==> src/rtl/rr_arbiter_pkg.sv <==
// ============================================================================
//  Module      : rr_arbiter_pkg
//  Description : Shared types and constants for the round-robin arbiter:
//                FSM state encoding, owner-index width and the helper that
//                sizes the hold-timeout counter.
//  Revision    : 1.0 - initial release
// ============================================================================
`default_nettype none

package rr_arbiter_pkg;

    // Owner index is always carried as an 8-bit MSB-index, matching the
    // encoders that consume gnt_idx downstream.
    localparam int IDX_W = 8;

    typedef enum logic [0:0] {
        IDLE  = 1'b0,
        GRANT = 1'b1
    } state_t;

    // Width of the hold counter. MAX_HOLD = 0 (timeout disabled) still yields
    // a 1-bit counter so the datapath never has a zero-width vector.
    function automatic int hold_cnt_w(input int max_hold);
        return $clog2(max_hold) + 1;
    endfunction

endpackage

`default_nettype wire

==> src/rtl/rr_arbiter_if.sv <==
// ============================================================================
//  Module      : rr_arbiter_if
//  Description : Request/grant bundle between the requesting engines and the
//                arbiter.
//                  req       - request vector, one bit per requester
//                  done      - single-cycle release pulse from the owner
//                  gnt       - registered one-hot grant
//                  gnt_valid - a grant is currently held
//                  gnt_idx   - binary owner index, 0 when no grant
//                  revoked   - one-cycle pulse on timeout revoke
//                Modports: master = requester side, slave = arbiter side.
//  Revision    : 1.0 - initial release
// ============================================================================
`default_nettype none

interface rr_arbiter_if
    import rr_arbiter_pkg::*;
#(
    parameter int WIDTH_LOG = 2
) ();
    localparam int WIDTH = 1 << WIDTH_LOG;

    logic [WIDTH-1:0] req;
    logic             done;
    logic [WIDTH-1:0] gnt;
    logic             gnt_valid;
    logic [IDX_W-1:0] gnt_idx;
    logic             revoked;

    modport master (
        output req, done,
        input  gnt, gnt_valid, gnt_idx, revoked
    );

    modport slave (
        input  req, done,
        output gnt, gnt_valid, gnt_idx, revoked
    );

endinterface

`default_nettype wire

==> src/rtl/rr_arbiter_pick.sv <==
// ============================================================================
//  Module      : rr_pick
//  Description : Combinational round-robin selector. Requests strictly below
//                the last winner are preferred (MSB first); if none exist the
//                MSB of the full request vector wins.
//                  i_req      - request vector
//                  i_last_idx - index of the previous winner
//                  o_pick_idx - selected index (8-bit, zero-extended)
//                  o_any_req  - at least one request is present
//  Revision    : 1.0 - initial release
// ============================================================================
`default_nettype none

module rr_pick
    import rr_arbiter_pkg::*;
#(
    parameter  int WIDTH_LOG = 2,
    localparam int WIDTH     = 1 << WIDTH_LOG
) (
    input  wire logic [WIDTH-1:0] i_req,
    input  wire logic [IDX_W-1:0] i_last_idx,
    output logic      [IDX_W-1:0] o_pick_idx,
    output logic                  o_any_req
);

    logic [WIDTH-1:0] w_mask;
    logic [WIDTH-1:0] w_masked;
    logic [IDX_W-1:0] w_idx_masked;
    logic [IDX_W-1:0] w_idx_all;

    // Two MSB encoders: ascending scan, so the highest set bit is the last
    // one to overwrite the result.
    always_comb begin
        w_mask       = '0;
        w_idx_masked = '0;
        w_idx_all    = '0;
        for (int i = 0; i < WIDTH; i++) begin
            w_mask[i] = (IDX_W'(i) < i_last_idx);
        end
        w_masked = i_req & w_mask;
        for (int i = 0; i < WIDTH; i++) begin
            if (w_masked[i]) w_idx_masked = IDX_W'(i);
            if (i_req[i])    w_idx_all    = IDX_W'(i);
        end
    end

    assign o_any_req  = |i_req;
    assign o_pick_idx = (|w_masked) ? w_idx_masked : w_idx_all;

endmodule

`default_nettype wire

==> src/rtl/rr_arbiter.sv <==
// ============================================================================
//  Module      : rr_arbiter
//  Description : Round-robin arbiter for 2^WIDTH_LOG requesters sharing one
//                unit. A grant is held until done, request drop, or a
//                MAX_HOLD-cycle timeout (MAX_HOLD = 0 disables the timeout).
//                  clk   - clock, all state on posedge
//                  rst_n - synchronous active-low reset
//                  bus   - rr_arbiter_if.slave (req/done in, grant out)
//                Optional macro RR_ARBITER_B2B_EN: hand the grant directly
//                to the next requester on release/timeout with no idle cycle.
//  Revision    : 1.0 - initial release
// ============================================================================
`default_nettype none

module rr_arbiter
    import rr_arbiter_pkg::*;
#(
    parameter int WIDTH_LOG = 2,
    parameter int MAX_HOLD  = 0
) (
    input  wire logic   clk,
    input  wire logic   rst_n,
    rr_arbiter_if.slave bus
);

    localparam int WIDTH = 1 << WIDTH_LOG;
    localparam int CNT_W = hold_cnt_w(MAX_HOLD);
    localparam logic [CNT_W-1:0] c_hold_last = (MAX_HOLD != 0) ? CNT_W'(MAX_HOLD - 1) : '0;

`ifdef RR_ARBITER_B2B_EN
    localparam bit c_b2b_en = 1'b1;
`else
    localparam bit c_b2b_en = 1'b0;
`endif

    state_t           r_state_q,    w_state_d;
    logic [WIDTH-1:0] r_gnt_q,      w_gnt_d;
    logic [IDX_W-1:0] r_gnt_idx_q,  w_gnt_idx_d;
    logic [IDX_W-1:0] r_last_idx_q, w_last_idx_d;
    logic [CNT_W-1:0] r_hold_cnt_q, w_hold_cnt_d;
    logic             r_revoked_q,  w_revoked_d;

    logic [WIDTH-1:0] w_pick_req;
    logic [IDX_W-1:0] w_pick_idx;
    logic [WIDTH-1:0] w_pick_onehot;
    logic             w_any_req;
    logic             w_release;
    logic             w_timeout;
    logic             w_end;

    // The owner's own bit is excluded so a back-to-back handoff never
    // re-selects the releasing requester. In IDLE r_gnt_q is zero, so this
    // is the plain request vector there.
    assign w_pick_req = bus.req & ~r_gnt_q;

    rr_pick #(
        .WIDTH_LOG (WIDTH_LOG)
    ) u_pick (
        .i_req      (w_pick_req),
        .i_last_idx (r_last_idx_q),
        .o_pick_idx (w_pick_idx),
        .o_any_req  (w_any_req)
    );

    assign w_pick_onehot = WIDTH'(1) << w_pick_idx[WIDTH_LOG-1:0];

    // Release beats timeout; both only matter while in GRANT.
    assign w_release = bus.done || ((bus.req & r_gnt_q) == '0);
    assign w_timeout = (MAX_HOLD != 0) && (r_hold_cnt_q == c_hold_last);
    assign w_end     = w_release || w_timeout;

    // State register.
    always_ff @(posedge clk) begin
        if (!rst_n) begin
            r_state_q    <= IDLE;
            r_gnt_q      <= '0;
            r_gnt_idx_q  <= '0;
            r_last_idx_q <= '0;
            r_hold_cnt_q <= '0;
            r_revoked_q  <= 1'b0;
        end else begin
            r_state_q    <= w_state_d;
            r_gnt_q      <= w_gnt_d;
            r_gnt_idx_q  <= w_gnt_idx_d;
            r_last_idx_q <= w_last_idx_d;
            r_hold_cnt_q <= w_hold_cnt_d;
            r_revoked_q  <= w_revoked_d;
        end
    end

    // Next-state logic.
    always_comb begin
        w_state_d = r_state_q;
        case (r_state_q)
            IDLE: begin
                if (w_any_req) w_state_d = GRANT;
            end
            GRANT: begin
                if (w_end) w_state_d = (c_b2b_en && w_any_req) ? GRANT : IDLE;
            end
            default: w_state_d = IDLE;
        endcase
    end

    // Grant / counter datapath.
    always_comb begin
        w_gnt_d      = r_gnt_q;
        w_gnt_idx_d  = r_gnt_idx_q;
        w_last_idx_d = r_last_idx_q;
        w_hold_cnt_d = r_hold_cnt_q;
        w_revoked_d  = 1'b0;
        case (r_state_q)
            IDLE: begin
                if (w_any_req) begin
                    w_gnt_d      = w_pick_onehot;
                    w_gnt_idx_d  = w_pick_idx;
                    w_last_idx_d = w_pick_idx;
                    w_hold_cnt_d = '0;
                end
            end
            GRANT: begin
                if (w_end) begin
                    w_revoked_d  = w_timeout && !w_release;
                    w_gnt_d      = '0;
                    w_gnt_idx_d  = '0;
                    w_hold_cnt_d = '0;
                    if (c_b2b_en && w_any_req) begin
                        w_gnt_d      = w_pick_onehot;
                        w_gnt_idx_d  = w_pick_idx;
                        w_last_idx_d = w_pick_idx;
                    end
                end else if (r_hold_cnt_q != '1) begin
                    w_hold_cnt_d = r_hold_cnt_q + CNT_W'(1);
                end
            end
            default: begin
                w_gnt_d     = '0;
                w_gnt_idx_d = '0;
            end
        endcase
    end

    assign bus.gnt       = r_gnt_q;
    assign bus.gnt_valid = |r_gnt_q;
    assign bus.gnt_idx   = r_gnt_idx_q;
    assign bus.revoked   = r_revoked_q;

endmodule

`default_nettype wire

==> src/flat_wrapper.sv <==
// flat-port wrapper written by rule: the top's interface ports become plain ports
module rr_arbiter_flat import rr_arbiter_pkg::*;
#(
    parameter int WIDTH_LOG = 2,
    parameter int MAX_HOLD  = 0
)
  (clk, rst_n, bus_req, bus_done, bus_gnt, bus_gnt_valid, bus_gnt_idx, bus_revoked);
  rr_arbiter_if #(.WIDTH_LOG(WIDTH_LOG)) bus_i ();
  input  wire logic clk;
  input  wire logic rst_n;
  input wire logic [$bits(bus_i.req)-1:0] bus_req;
  input wire logic [$bits(bus_i.done)-1:0] bus_done;
  output wire logic [$bits(bus_i.gnt)-1:0] bus_gnt;
  output wire logic [$bits(bus_i.gnt_valid)-1:0] bus_gnt_valid;
  output wire logic [$bits(bus_i.gnt_idx)-1:0] bus_gnt_idx;
  output wire logic [$bits(bus_i.revoked)-1:0] bus_revoked;
  assign bus_i.req = bus_req;
  assign bus_i.done = bus_done;
  assign bus_gnt = bus_i.gnt;
  assign bus_gnt_valid = bus_i.gnt_valid;
  assign bus_gnt_idx = bus_i.gnt_idx;
  assign bus_revoked = bus_i.revoked;
  rr_arbiter #(.WIDTH_LOG(WIDTH_LOG), .MAX_HOLD(MAX_HOLD)) u_core (.clk(clk), .rst_n(rst_n), .bus(bus_i));
endmodule
==> config.mk <==
export PLATFORM = ihp-sg13g2
export DESIGN_NAME = rr_arbiter_flat
export DESIGN_NICKNAME = d
export VERILOG_FILES = /design/src/rtl/rr_arbiter_pkg.sv /design/src/rtl/rr_arbiter_if.sv /design/src/rtl/rr_arbiter_pick.sv /design/src/rtl/rr_arbiter.sv /design/src/flat_wrapper.sv
export SDC_FILE = /design/constraint.sdc
export NUM_CORES = 1
export LEC_CHECK = 0
export BUFFER_PORTS_ARGS = -buffer_cell sg13g2_buf_2
export CORE_AREA = 18 18 81 84
export CTS_BUF_LIST = sg13g2_buf_8
export CTS_CLUSTER_DIAMETER = 50
export DETAILED_ROUTE_END_ITERATION = 10
export DIE_AREA = 0 0 99 102
export SLEW_MARGIN = 5
export SYNTH_ARGS = -nofsm -noshare
export SYNTH_HDL_FRONTEND = slang
export SYNTH_SLANG_ARGS = --single-unit
==> constraint.sdc <==
create_clock -name clk -period 0.94 [get_ports clk]
set_input_delay 0.141 -clock clk [delete_from_list [all_inputs] [get_ports clk]]
set_output_delay 0.141 -clock clk [all_outputs]
set_load 0.05 [all_outputs]
# == Word-level counts from Yosys, hierarchy flattened ==
# Index checks and enable logic that the tools add are counted.
# word_totals
regBits,21
inputBits,7
wordCells,39
# op_classes
magnitude_cmp,4
n_eq_ne,2
shift,1
muxes,16
n_bitwise,5
reduce_logical,7
# ops
cell,n
$mux W8,7
$lt A1 B8 Y1 const A,2
$lt A2 B8 Y1 const A,2
$pmux W8 S2,1
$and A4 B4 Y4,3
$reduce_or A4 Y1,3
$mux W4,2
$pmux W4 S2,1
$logic_not A4 Y1,1
$mux W1,4
$ne A2 B2 Y1 const B,2
$not A4 Y4,1
$reduce_and A2 Y1,2
$shl A1 B2 Y4 const A,1
$pmux W1 S2,1
$logic_or A1 B1 Y1,1
$not A1 Y1,1

# == Depth between registers and ports, before layout ==
# Gate-level depths: netlist (run 1).
# logic_depth
depth_word,10
ltp_mapped,5
mapped_depth_nobuf,5

# == Modules after synthesis ==
# From an unflattened synthesis (run 1), not the netlist that was laid out.
# unflattened
cells_unflattened,128
hier_area_um2,2042.8
# by_module_without_submodules
module,instances,cells_each,area_each_um2
rr_arbiter,1,101,1794.4
rr_pick,1,27,248.5

# == Worst setup path after synthesis (run 1) ==
# Ideal clock, no wire load.
# synth_timing
path_kind,reg2reg
startpoint,register u_core.r_gnt_q[3] (netlist: u_core.bus.gnt[3])
endpoint,register u_core.r_gnt_q[0] (netlist: u_core.bus.gnt[0])
setup_time_ns,0.125
arrival_ns,1.048
required_time_ns,0.815
path_slack_ns,-0.233
path_stages_with_launch,6
n_path_buf,0
path_cell_list,dfrbpq_1 -> nand2b_2 -> nand4_1 -> o21ai_1 -> nand3b_1 -> a21oi_1
# synth_between
elab_chain_len,8
elab_cells_between_ends,17
classes_between,eq/ne (2); shift (1); mux (5); bitwise (4); reduce/logical (5)
# synth_lines
element,line_no,source
"start, declared",rr_arbiter.sv:37,"logic [WIDTH-1:0] r_gnt_q, w_gnt_d;"
"start signal, assigned",rr_arbiter.sv:83,r_gnt_q <= w_gnt_d;
$not A4 Y4,rr_arbiter.sv:54,assign w_pick_req = bus.req & ~r_gnt_q;
$and A4 B4 Y4,rr_arbiter.sv:54,
$and A4 B4 Y4,rr_arbiter_pick.sv:40,w_masked = i_req & w_mask;
$reduce_or A4 Y1 / $mux W8 (equally long branches),"rr_arbiter_pick.sv:48, rr_arbiter_pick.sv:42",
$mux W8,rr_arbiter_pick.sv:48,assign o_pick_idx = (|w_masked) ? w_idx_masked : w_idx_all;
$shl A1 B2 Y4,rr_arbiter.sv:65,assign w_pick_onehot = WIDTH'(1) << w_pick_idx[WIDTH_LOG-1:0];
$mux W4,rr_arbiter.sv:114,if (w_any_req) begin
$pmux W4 S2,rr_arbiter.sv:112,case (r_state_q)
# Parallel ways exist; a longest one is shown, timed or not. The select of a mux whose other input is x is not followed.
# A chain may end at the register's enable or synchronous reset.

# == Worst setup path in the final report (run 1) ==
# layout_timing
startpoint,register u_core.r_gnt_q[2] (netlist: u_core.bus.gnt[2])
endpoint,register u_core.r_gnt_q[0] (netlist: u_core.bus.gnt[0])
# layout_between
elab_chain_len,9
elab_cells_between_ends,19
classes_between,eq/ne (2); shift (1); mux (7); bitwise (4); reduce/logical (5)
# layout_lines
element,line_no,source
$not A4 Y4,rr_arbiter.sv:54,
$and A4 B4 Y4,rr_arbiter.sv:54,
$and A4 B4 Y4,rr_arbiter_pick.sv:40,
$mux W8 (2 in a row),rr_arbiter_pick.sv:42,if (w_masked[i]) w_idx_masked = IDX_W'(i);
$mux W8,rr_arbiter_pick.sv:48,
$shl A1 B2 Y4,rr_arbiter.sv:65,
$mux W4,rr_arbiter.sv:114,
$pmux W4 S2,rr_arbiter.sv:112,
# Parallel ways exist; a longest one is shown, timed or not. The select of a mux whose other input is x is not followed.

==> flow_summary.json, run 1 <==
{
  "drtAntennaViolNets": 0,
  "first_pass_grt_wire_length_mm": 3.83,
  "vias_per_cell": 5.17,
  "pre_cts_ws_ns": -0.0846,
  "clock-skew-final_ns": 0.00365,
  "use_metal2_pct": 8.56,
  "timing.max_slew.rel_slack_pct": 90.9,
  "finalSetupViolations": 3,
  "clk_latency_ns": 0.13,
  "top_usage_layer": "Metal2",
  "clockBufferDepth": 2,
  "fin_crit_ns": 0.994,
  "synth.top_cells.by_count": "sg13g2_a21oi_1 (9), sg13g2_dfrbpq_1 (9), sg13g2_nand2_1 (8)",
  "synth_top_area_cells": "sg13g2_dfrbpq_1 (43%), sg13g2_a21oi_1 (7.9%), sg13g2_a22oi_1 (6.3%)",
  "post_synth_instance_area_mm2": 0.00104,
  "regToRegStartpoint": "u_core.bus.gnt[2]",
  "grt_setup_unrepaired": "true",
  "synth_cell_types": 21,
  "worst_hold_path_stage_count": 3,
  "route.metal3.wl_um": 990,
  "core.rowCount": 17,
  "cp_data_required_time_ns": 0.94,
  "cell_internal_pwr_mw": 0.972,
  "fin_hold_ws_ns": 0.241,
  "effective_utilization_at_floorplan_pct": 25.8,
  "io_pins": 21,
  "antenna_cells": 0,
  "postSynthAreaPerCell_um2": 14.2,
  "grt.total_usage_pct": 3.40,
  "max_freq_mhz": 1010,
  "r2r_cells": 7,
  "violations_in_the_final_reports": "setup timing",
  "tap_cells": 0,
  "hold_path.startpoint": "rst_n",
  "die_area_mm2": 0.0101,
  "multi_input_area_um2": 544,
  "ys_dominant_reg_cell": "sg13g2_dfrbpq_1",
  "max-cap-violations": 0,
  "hold_path.class": "primary input to flop",
  "synthDominantCellAreaShare_pct": 42.6,
  "reg2reg_to": "u_core.bus.gnt[0]",
  "period_share_pct": 106,
  "grt_overflow": 0,
  "status": "complete, but fails checks",
  "tritoncts": "done",
  "timing.hold.worst_endpoint": "u_core.bus.gnt[1]",
  "fin_nets": 133,
  "power.share.combinational_pct": 28.1,
  "critical_path_class": "flop to flop",
  "p_sw_mw": 0.363,
  "fin_area_mm2": 0.00152,
  "fin_max_slew_vios": 0,
  "grt.metal3_usage_pct": 5.24,
  "number_of_hold_buffers_added_after_cts": 0,
  "ys_warn_count": 1,
  "clock-root-buffer": "sg13g2_buf_8",
  "drc_violations_left": 0,
  "synthesis.instances": 73,
  "vdd_ir_drop_max_v": 0.00586,
  "metal2_length_mm": 1.25,
  "yosysSeqAreaShare_pct": 42.6,
  "largest_net_degree_at_the_start_of_global_routing": 8,
  "grt_pass1_vias": 648,
  "post_route_cells_drive_above_1_share_pct": 24.8,
  "pins_over_their_fanout_limit": 0,
  "crit_path_start_kind": "flop",
  "groute.layer.metal4.usage_pct": 0.141,
  "syn_to_final_growth_pct": 46.9,
  "drt_iter0_drc": 84,
  "timing_hold_violations_final": 0,
  "clk_pin_slew_worst_paths_ns": 0.03,
  "routedWlPerCell_um": 18.8,
  "vias": 646,
  "hpwlAfterDp_mm": 1.85,
  "sequential_cell_area_um2": 450,
  "cts_max_level": 1,
  "postSynthRegisterBits": 9,
  "die-height_um": 102,
  "placement.cell_area_mm2": 0.00138,
  "die_x_um": 99,
  "reg_to_reg_setup_timing_slack_ns": -0.05,
  "timing.critical_path.to_type": "flop",
  "cp_max_fo": 4,
  "dr_wl_metal4_um": 112,
  "sequentialPowerShare_pct": 45.8,
  "antenna_found_initial": 0,
  "filler_cell_count": 261,
  "power.density_cell_area_mw_per_mm2": 878,
  "post-layout-total-power_mw": 1.34,
  "drtPass1Iterations": 4,
  "leakage_nw": 162,
  "netlist.top_cell.by_area": "sg13g2_dfrbpq_1",
  "portBuffers": 13,
  "route.final.wire_length_mm": 2.35,
  "p_sw_share_pct": 27.2,
  "core-area_mm2": 0.00401,
  "fin_ws_ns": -0.0536,
  "arrival_ns": 0.99,
  "routabilityCongestion": 0.529,
  "max_slew.worst_pin.slew_ns": 0.229,
  "tritoncts_num_sinks": 9,
  "cts_buffers": 3,
  "power_frac_clock_pct": 26.2
}
[power groups by stage]
stage                     logic [mW]  clock network (mW)  registers (mW)
after global placement         0.347                   0           0.614
after CTS                      0.359               0.355           0.612
after detailed placement       0.348                   0           0.615
final                          0.375               0.349           0.611
after global routing           0.405               0.376           0.617
after floorplan                0.193                   0           0.660
[stage by stage]
stage / setup TNS, ns / util (%) / instances
3_5_place_dp: -0.226 / 34.4 / 116
6_report: -0.0962 / 38.0 / 125
3_3_place_gp: -0.0659 / 34.4 / 116
4_1_cts: -0.0600 / 37.3 / 124
5_1_grt: -0.636 / 38.0 / 125
2_1_floorplan: -0.652 / - / 87
[metal layers]
metal	share of wire, %	vias to the layer above
Metal3	42	20
Metal2	53	280
Metal4	4.8	0
Metal1	-	346
Metal5	0	-
[cells by family (layout without fill, tap and decap cells)]
family,count (synthesis),count (layout),synth area share (%)
buf+inv,8,46,5.43
other cells,2,16,1.40
flops,9,9,42.6
compound gates,22,22,22.0
simple gates,32,32,28.6
[how the worst max path moves through the flow]
stage                      start                 to  slack, ns  depth (start not counted)
3_5_place_dp          bus_req[2]  u_core.bus.gnt[2]      -0.08                          6
2_1_floorplan  u_core.bus.gnt[2]  u_core.bus.gnt[0]      -0.13                          5
3_3_place_gp          bus_req[2]  u_core.bus.gnt[2]      -0.02                          6
6_report       u_core.bus.gnt[2]  u_core.bus.gnt[0]      -0.05                          7
5_1_grt        u_core.bus.gnt[2]  u_core.bus.gnt[0]      -0.14                          7
4_1_cts        u_core.bus.gnt[2]  u_core.bus.gnt[0]      -0.03                          7
[cell usage in the layout (no fill, tap or decap), types with 3 or more instances in the layout]
cell             count
sg13g2_buf_1        26
sg13g2_nand2b_2      4
sg13g2_dfrbpq_2      5
sg13g2_nor2_1        4
sg13g2_nand2_1       8
sg13g2_a21oi_1       9
sg13g2_a22oi_1       6
sg13g2_buf_2        14
sg13g2_tiehi         9
sg13g2_nand2b_1      5
sg13g2_dfrbpq_1      4
sg13g2_tielo         7
sg13g2_buf_8         3
sg13g2_o21ai_1       3
[what timing repair did]
| action | 4_1_cts | 5_1_grt |
|---|---|---|
| setup buffers | 4 | 1 |
| resized for setup | 4 | 4 |
| endpoints found under the setup margin | 7 | 9 |
| endpoints found under the hold margin | 0 | 0 |
| pin swaps | 7 | 2 |
[worst max-delay path, stage by stage (launching register included)]
cell and delay [ns]:
sg13g2_dfrbpq_2 0.20, sg13g2_buf_2 0.09, sg13g2_a22oi_1 0.10, sg13g2_a21o_1 0.14, sg13g2_o21ai_1 0.06, sg13g2_buf_2 0.10
sg13g2_nand3b_1 0.10, sg13g2_a21oi_1 0.08
[layout make-up]
class	count	area share, %
Clock buffer	3	4.65
Clock inverter	1	0.358
Inverter	1	0.358
Multi-Input combinational cell	54	35.8
Sequential cell	9	29.6
Tie cell	16	7.63
Timing Repair Buffer	41	21.7
[sequential cells by signal, indices dropped and copies added (netlist names)]
| register | flops |
|---|---|
| u_core.r_state_q | 1 |
| u_core.r_last_idx_q | 2 |
| u_core.bus.gnt_idx | 2 |
| u_core.bus.gnt | 4 |
No activity file was read; power rests on OpenSTA's default activity.
==> inputs of run 2 (changes only) <==
--- a/config.mk
+++ b/config.mk
@@ -5,6 +5,7 @@
 export SDC_FILE = /design/constraint.sdc
 export NUM_CORES = 1
 export LEC_CHECK = 0
+export ABC_AREA = 1
 export BUFFER_PORTS_ARGS = -buffer_cell sg13g2_buf_2
 export CORE_AREA = 18 18 81 84
 export CTS_BUF_LIST = sg13g2_buf_8
@@ -15,3 +16,4 @@
 export SYNTH_ARGS = -nofsm -noshare
 export SYNTH_HDL_FRONTEND = slang
 export SYNTH_SLANG_ARGS = --single-unit
+export TNS_END_PERCENT = 30
==> run 2 against run 1 <==
Effect of this change: the flow now finishes without violations; final area fell by 3.9%; combinational power down 2%; synthesized cell count is 14% higher; critical path type unchanged; critical endpoint is now u_core.bus.gnt_idx[1].
==> flow_summary.json, run 2 <==
{
  "postSynthAreaPerCell_um2": 13.2,
  "area_share_of_xor_xnor_cells_in_the_synthesized_design_pct": 0,
  "clk_latency_ns": 0.12,
  "portBuffers": 13,
  "synth.area.mux_share_pct": 0,
  "cts_max_level": 1,
  "status": "complete, no violations",
  "clock-root-buffer": "sg13g2_buf_8",
  "timing_hold_violations_final": 0,
  "core.rowCount": 17,
  "tritoncts": "done",
  "crit_end": "u_core.bus.gnt_idx[1]",
  "core-area_mm2": 0.00401,
  "largest_net_degree_at_the_start_of_global_routing": 9,
  "cell_internal_pwr_mw": 0.951,
  "critical_path_class": "flop to flop",
  "power.density_cell_area_mw_per_mm2": 913,
  "antenna_cells": 0,
  "power.share.combinational_pct": 27.6,
  "p_sw_mw": 0.383,
  "die_area_mm2": 0.0101,
  "postSynthRegisterBits": 9,
  "clockBufferDepth": 2,
  "crit_path_start_kind": "flop",
  "power_frac_clock_pct": 25.8,
  "drtPass1Iterations": 2,
  "synth_simple_gate_area_share_pct": 34.7,
  "clock-skew-final_ns": 0.00305,
  "cp_data_required_time_ns": 0.94,
  "post_synth_instance_area_mm2": 0.00109,
  "clk_pin_slew_worst_paths_ns": 0.03,
  "synthMostInstantiatedCell": "sg13g2_nand2_1",
  "sequentialPowerShare_pct": 46.7,
  "period_share_pct": 94.7,
  "arrival_ns": 0.89,
  "max-cap-violations": 0,
  "first_pass_grt_wire_length_mm": 3.17,
  "io_pins": 21,
  "setup-tns-final_ns": 0,
  "yosysSeqAreaShare_pct": 40.4,
  "post_route_cells_drive_above_1_share_pct": 46.5,
  "routabilityCongestion": 0.441,
  "pins_over_their_fanout_limit": 0,
  "filler_cell_count": 278,
  "antenna_found_initial": 0,
  "mostFrequentLayoutCells": "sg13g2_nand2_2 (14), sg13g2_buf_2 (13), sg13g2_nand2_1 (12)",
  "vias_per_cell": 4.72,
  "die-height_um": 102,
  "die_x_um": 99,
  "hpwlAfterDp_mm": 1.70,
  "p_sw_share_pct": 28.7,
  "ys_dominant_reg_cell": "sg13g2_dfrbpq_1",
  "finalSetupViolations": 0,
  "r2r_cells": 8,
  "sequential_cell_area_um2": 450,
  "synth_cell_types": 20,
  "multi_input_area_um2": 535,
  "hold_path.class": "primary input to flop",
  "leakage_nw": 165,
  "max_freq_mhz": 1120,
  "vdd_ir_drop_max_v": 0.00395,
  "vias": 538,
  "fin_crit_ns": 0.890,
  "max_slew.worst_pin.slew_ns": 0.204,
  "fin_area_mm2": 0.00146,
  "reg_to_reg_setup_timing_slack_ns": 0.05,
  "drt_iter0_drc": 25,
  "grt.total_usage_pct": 2.97,
  "routedWlPerCell_um": 18.3,
  "syn_to_final_growth_pct": 33.9,
  "synth.top_cells.by_count": "sg13g2_nand2_1 (18), sg13g2_dfrbpq_1 (9), sg13g2_a21oi_1 (8), sg13g2_nand2_2 (8), sg13g2_buf_1 (7)",
  "regToRegStartpoint": "u_core.bus.gnt[2]",
  "effective_utilization_at_floorplan_pct": 27.2,
  "cts_buffers": 3,
  "route.final.wire_length_mm": 2.09,
  "layoutNonFillerInstCount": 114,
  "synth_top_area_cells": "sg13g2_dfrbpq_1 (40%), sg13g2_nand2_1 (12%), sg13g2_nand2_2 (8.0%)",
  "grt_setup_unrepaired": "true",
  "grt_pass1_vias": 543,
  "fraction_of_the_mapped_netlist_area_in_compound_gates_pct": 11.3,
  "drtAntennaViolNets": 0,
  "final_common_cell": "sg13g2_nand2_2",
  "netlist.top_cell.by_area": "sg13g2_dfrbpq_1",
  "finish.utilization_pct": 36.5,
  "setup.worst_path.start": "u_core.bus.gnt[2]",
  "timing.max_slew.rel_slack_pct": 91.9,
  "post-layout-total-power_mw": 1.33,
  "ys_warn_count": 1,
  "fin_nets": 122,
  "drc_violations_left": 0,
  "cp_max_fo": 4,
  "place_inst": 105,
  "number_of_hold_buffers_added_after_cts": 0,
  "largest_register_ffs": 4,
  "tap_cells": 0,
  "synth_comb_area_leader": "simple AND/OR/NAND/NOR gates",
  "reg2reg_to": "u_core.bus.gnt_idx[1]",
  "tritoncts_num_sinks": 9,
  "synthesis.instances": 83,
  "grt_overflow": 0,
  "timing.critical_path.to_type": "flop",
  "fin_max_slew_vios": 0,
  "placement.cell_area_mm2": 0.00128,
  "synthDominantCellAreaShare_pct": 40.4
}
==> run 2: cell count changes after synthesis, sizes merged, moves of 6 or more <==
cell and delta:
a22oi -6, inv +10, nand2 +18, nand2b -6
==> run 2: power by group through the flow <==
stage	registers [mW]	clock network [mW]	logic (mW)
5_1_grt	0.627	0.375	0.403
3_5_place_dp	0.626	0	0.331
2_1_floorplan	0.672	0	0.205
4_1_cts	0.622	0.352	0.332
3_3_place_gp	0.626	0	0.328
6_report	0.623	0.344	0.368
==> run 2: metal layers <==
| layer | global-route usage (%) | vias to the layer above | wire length [µm] |
|---|---|---|---|
| Metal4 | 0 | 0 | 8 |
| Metal2 | 7.76 | 229 | 1230 |
| Metal5 | 0 | - | 0 |
| Metal3 | 4.46 | 2 | 846 |
| Metal1 | - | 307 | - |
==> run 2: final cells by class <==
type,count,area share (%)
tie,16,7.94
timing repair buffer,20,13.8
inverter,11,5.71
multi-input combinational,54,36.6
clock inverter,1,0.372
sequential,9,30.8
clock buffer,3,4.84
==> run 2: worst max-delay path: stages (launching register included) <==
cell and delay [ns]:
sg13g2_dfrbpq_2 0.21, sg13g2_inv_4 0.04, sg13g2_nand2_2 0.04, sg13g2_nand2_2 0.07, sg13g2_nor3_2 0.09, sg13g2_nand2b_2 0.12
sg13g2_buf_8 0.08, sg13g2_nand2_1 0.04, sg13g2_a21oi_1 0.07
==> run 2: timing repair <==
item / CTS / global route
resized for setup: 0 / 11
setup buffers: 0 / 5
setup endpoints to repair: 0 / 5
hold endpoints to repair: 0 / 0
==> run 2: through the flow <==
| stage | setup slack, ns | hold slack [ns] |
|---|---|---|
| detailed placement | 0.0473 | 0.301 |
| floorplan | 0.0374 | 0.227 |
| global placement | 0.0486 | 0.296 |
| finish | 0.0496 | 0.176 |
| CTS | 0.0478 | 0.172 |
| global route | -0.0220 | 0.177 |
==> run 2: worst min path at each step <==
stage                     cells past startpoint                    end             startpoint  slack, ns
after floorplan                               2      u_core.bus.gnt[0]                  rst_n       0.23
after global placement                        2  u_core.bus.gnt_idx[1]  u_core.bus.gnt_idx[1]       0.30
after detailed placement                      2  u_core.bus.gnt_idx[1]  u_core.bus.gnt_idx[1]       0.30
after CTS                                     3      u_core.bus.gnt[0]                  rst_n       0.17
after global routing                          3      u_core.bus.gnt[0]                  rst_n       0.18
final                                         3      u_core.bus.gnt[0]                  rst_n       0.18
==> run 2: kinds of logic after synthesis <==
family / after synthesis
buf+inv: 18
other cells: 2
simple gates: 41
flops: 9
compound gates: 13
==> inputs of run 3 (changes only) <==
--- a/config.mk
+++ b/config.mk
@@ -7,11 +7,14 @@
 export LEC_CHECK = 0
 export ABC_AREA = 1
 export BUFFER_PORTS_ARGS = -buffer_cell sg13g2_buf_2
-export CORE_AREA = 18 18 81 84
+export CELL_PAD_IN_SITES_DETAIL_PLACEMENT = 1
+export CELL_PAD_IN_SITES_GLOBAL_PLACEMENT = 1
+export CORE_AREA = 24 24 87 90
 export CTS_BUF_LIST = sg13g2_buf_8
 export CTS_CLUSTER_DIAMETER = 50
 export DETAILED_ROUTE_END_ITERATION = 10
-export DIE_AREA = 0 0 99 102
+export DIE_AREA = 0 0 111 114
+export PLACE_DENSITY_LB_ADDON = 0.1
 export SLEW_MARGIN = 5
 export SYNTH_ARGS = -nofsm -noshare
 export SYNTH_HDL_FRONTEND = slang
==> run 3 against run 2 <==
Effect of this change: clock power increased by 2%; flip-flop and latch count unchanged; combinational power about the same; non-clock buffer count increased by 2; global-route usage increased by 0.068 points; utilization increased by 1.8 points; sequential share of layout area about the same; sequential power decreased by 1%; critical path type unchanged; critical endpoint is now u_core.bus.gnt[0].
==> flow_summary.json, run 3 (synthesized netlist as in run 2, its figures left out) <==
{
  "r2r_cells": 8,
  "tritoncts_num_sinks": 9,
  "grt_pass1_vias": 632,
  "number_of_hold_buffers_added_after_cts": 0,
  "vdd_ir_drop_max_v": 0.00497,
  "power.density_cell_area_mw_per_mm2": 920,
  "first_pass_grt_wire_length_mm": 4.00,
  "fin_nets": 124,
  "tap_cells": 0,
  "vias_per_cell": 4.65,
  "routedWlPerCell_um": 20.7,
  "cts_max_level": 1,
  "fin_crit_ns": 0.911,
  "arrival_ns": 0.92,
  "largest_register_ffs": 4,
  "io_pins": 21,
  "vias": 539,
  "max_slew.worst_pin.slew_ns": 0.170,
  "power.share.combinational_pct": 27.7,
  "clockBufferDepth": 2,
  "drc_violations_left": 0,
  "p_sw_mw": 0.391,
  "cp_data_required_time_ns": 0.95,
  "layoutNonFillerInstCount": 116,
  "place_inst": 106,
  "regToRegStartpoint": "u_core.bus.gnt[0]",
  "max-cap-violations": 0,
  "core-area_mm2": 0.00380,
  "die-height_um": 114,
  "power_frac_clock_pct": 26.2,
  "route.final.wire_length_mm": 2.40,
  "reg2reg_to": "u_core.bus.gnt[0]",
  "fin_hold_ws_ns": 0.175,
  "post_route_cells_drive_above_1_share_pct": 44.0,
  "grt_setup_unrepaired": "true",
  "portBuffers": 13,
  "mostFrequentLayoutCells": "sg13g2_nand2_1 (15), sg13g2_buf_2 (15), sg13g2_nand2_2 (11)",
  "timing_hold_violations_final": 0,
  "finalSetupViolations": 0,
  "drt_iter0_drc": 14,
  "fin_area_mm2": 0.00146,
  "cell_internal_pwr_mw": 0.948,
  "grt_overflow": 0,
  "effective_utilization_at_floorplan_pct": 28.7,
  "placement.cell_area_mm2": 0.00129,
  "antenna_found_initial": 0,
  "cts_buffers": 3,
  "sequentialPowerShare_pct": 46.1,
  "clock-skew-final_ns": 0.00115,
  "critical_path_class": "flop to flop",
  "largest_net_degree_at_the_start_of_global_routing": 9,
  "die_area_mm2": 0.0127,
  "routabilityCongestion": 0.513,
  "timing.critical_path.to_type": "flop",
  "pins_over_their_fanout_limit": 0,
  "clk_latency_ns": 0.13,
  "reg_to_reg_setup_timing_slack_ns": 0.03,
  "cp_max_fo": 4,
  "hold_path.startpoint": "rst_n",
  "p_sw_share_pct": 29.2,
  "clk_pin_slew_worst_paths_ns": 0.02,
  "antenna_cells": 0,
  "setup-tns-final_ns": 0,
  "max_freq_mhz": 1100,
  "status": "complete, no violations",
  "timing.max_slew.rel_slack_pct": 93.2,
  "worst_hold_path_stage_count": 3,
  "core.rowCount": 16,
  "period_share_pct": 96.9,
  "crit_path_start_kind": "flop",
  "hold_path.class": "primary input to flop",
  "tritoncts": "done",
  "fin_max_slew_vios": 0,
  "drtAntennaViolNets": 0,
  "leakage_nw": 143,
  "drtPass1Iterations": 3,
  "timing.hold.worst_endpoint": "u_core.bus.gnt[0]",
  "hpwlAfterDp_mm": 2.02,
  "clock-root-buffer": "sg13g2_buf_8",
  "syn_to_final_growth_pct": 33.2,
  "grt.total_usage_pct": 3.04,
  "die_x_um": 111
}
## run 3: cell types whose count changed in the layout (fill, tap and decap cells not counted), sizes merged
cell,previous run,this run
buf,23,25
## run 3: per-stage QoR
stage          total power [mW]  worst slack (ns)  utilization, %
3_3_place_gp              0.966           -0.0397            34.0
3_5_place_dp              0.967           -0.0782            34.0
5_1_grt                    1.42           -0.0903            38.3
4_1_cts                    1.33            0.0119            36.7
6_report                   1.34            0.0288            38.3
2_1_floorplan             0.877            0.0374               -
## run 3: power by group through the flow
| stage | combinational (mW) | clock (mW) | sequential, mW |
|---|---|---|---|
| floorplan | 0.205 | 0 | 0.672 |
| global placement | 0.344 | 0 | 0.622 |
| detailed placement | 0.345 | 0 | 0.623 |
| CTS | 0.353 | 0.360 | 0.619 |
| global route | 0.414 | 0.385 | 0.623 |
| finish | 0.371 | 0.351 | 0.617 |
## run 3: layout make-up
cell class              instances  area [µm²]
fillers                       299        2350
tie cells                      16         116
inverters                      11        83.5
flip-flops and latches          9         448
clock inverters                 1        5.44
repair buffers                 22         203
multi-input cells              54         528
clock buffers                   3        70.8
## run 3: worst max-delay path, stage by stage, from the launching register on
cell	delay, ns
sg13g2_dfrbpq_2	0.20
sg13g2_inv_4	0.03
sg13g2_o21ai_1	0.07
sg13g2_o21ai_1	0.18
sg13g2_nand2b_2	0.10
sg13g2_buf_8	0.10
sg13g2_nand2_2	0.03
sg13g2_nand2_2	0.04
sg13g2_nor2_2	0.05
## run 3: routing by layer
metal / vias to the layer above / wire length [µm] / global-route usage (%) / share of wire, %
Metal5: - / 0 / 0 / 0
Metal4: 0 / 2 / 0.193 / 0.083
Metal3: 2 / 1270 / 5.37 / 53
Metal2: 226 / 1130 / 6.79 / 47
Metal1: 311 / - / - / -
## run 3: repair_timing
action                     CTS  global route
pin swaps                    1             3
gates resized for setup      0             8
setup endpoints to repair    6             6
setup buffers                3             3
## run 3: worst max-delay path by stage
stage          slack, ns                end         startpoint  depth (start not counted)
2_1_floorplan       0.04      bus_gnt_valid  u_core.bus.gnt[3]                          2
3_3_place_gp       -0.04  u_core.bus.gnt[0]         bus_req[2]                          7
3_5_place_dp       -0.08  u_core.bus.gnt[0]         bus_req[2]                          7
4_1_cts             0.01  u_core.bus.gnt[3]  u_core.bus.gnt[3]                          8
5_1_grt            -0.09  u_core.bus.gnt[0]  u_core.bus.gnt[0]                          8
6_report            0.03  u_core.bus.gnt[0]  u_core.bus.gnt[0]                          8
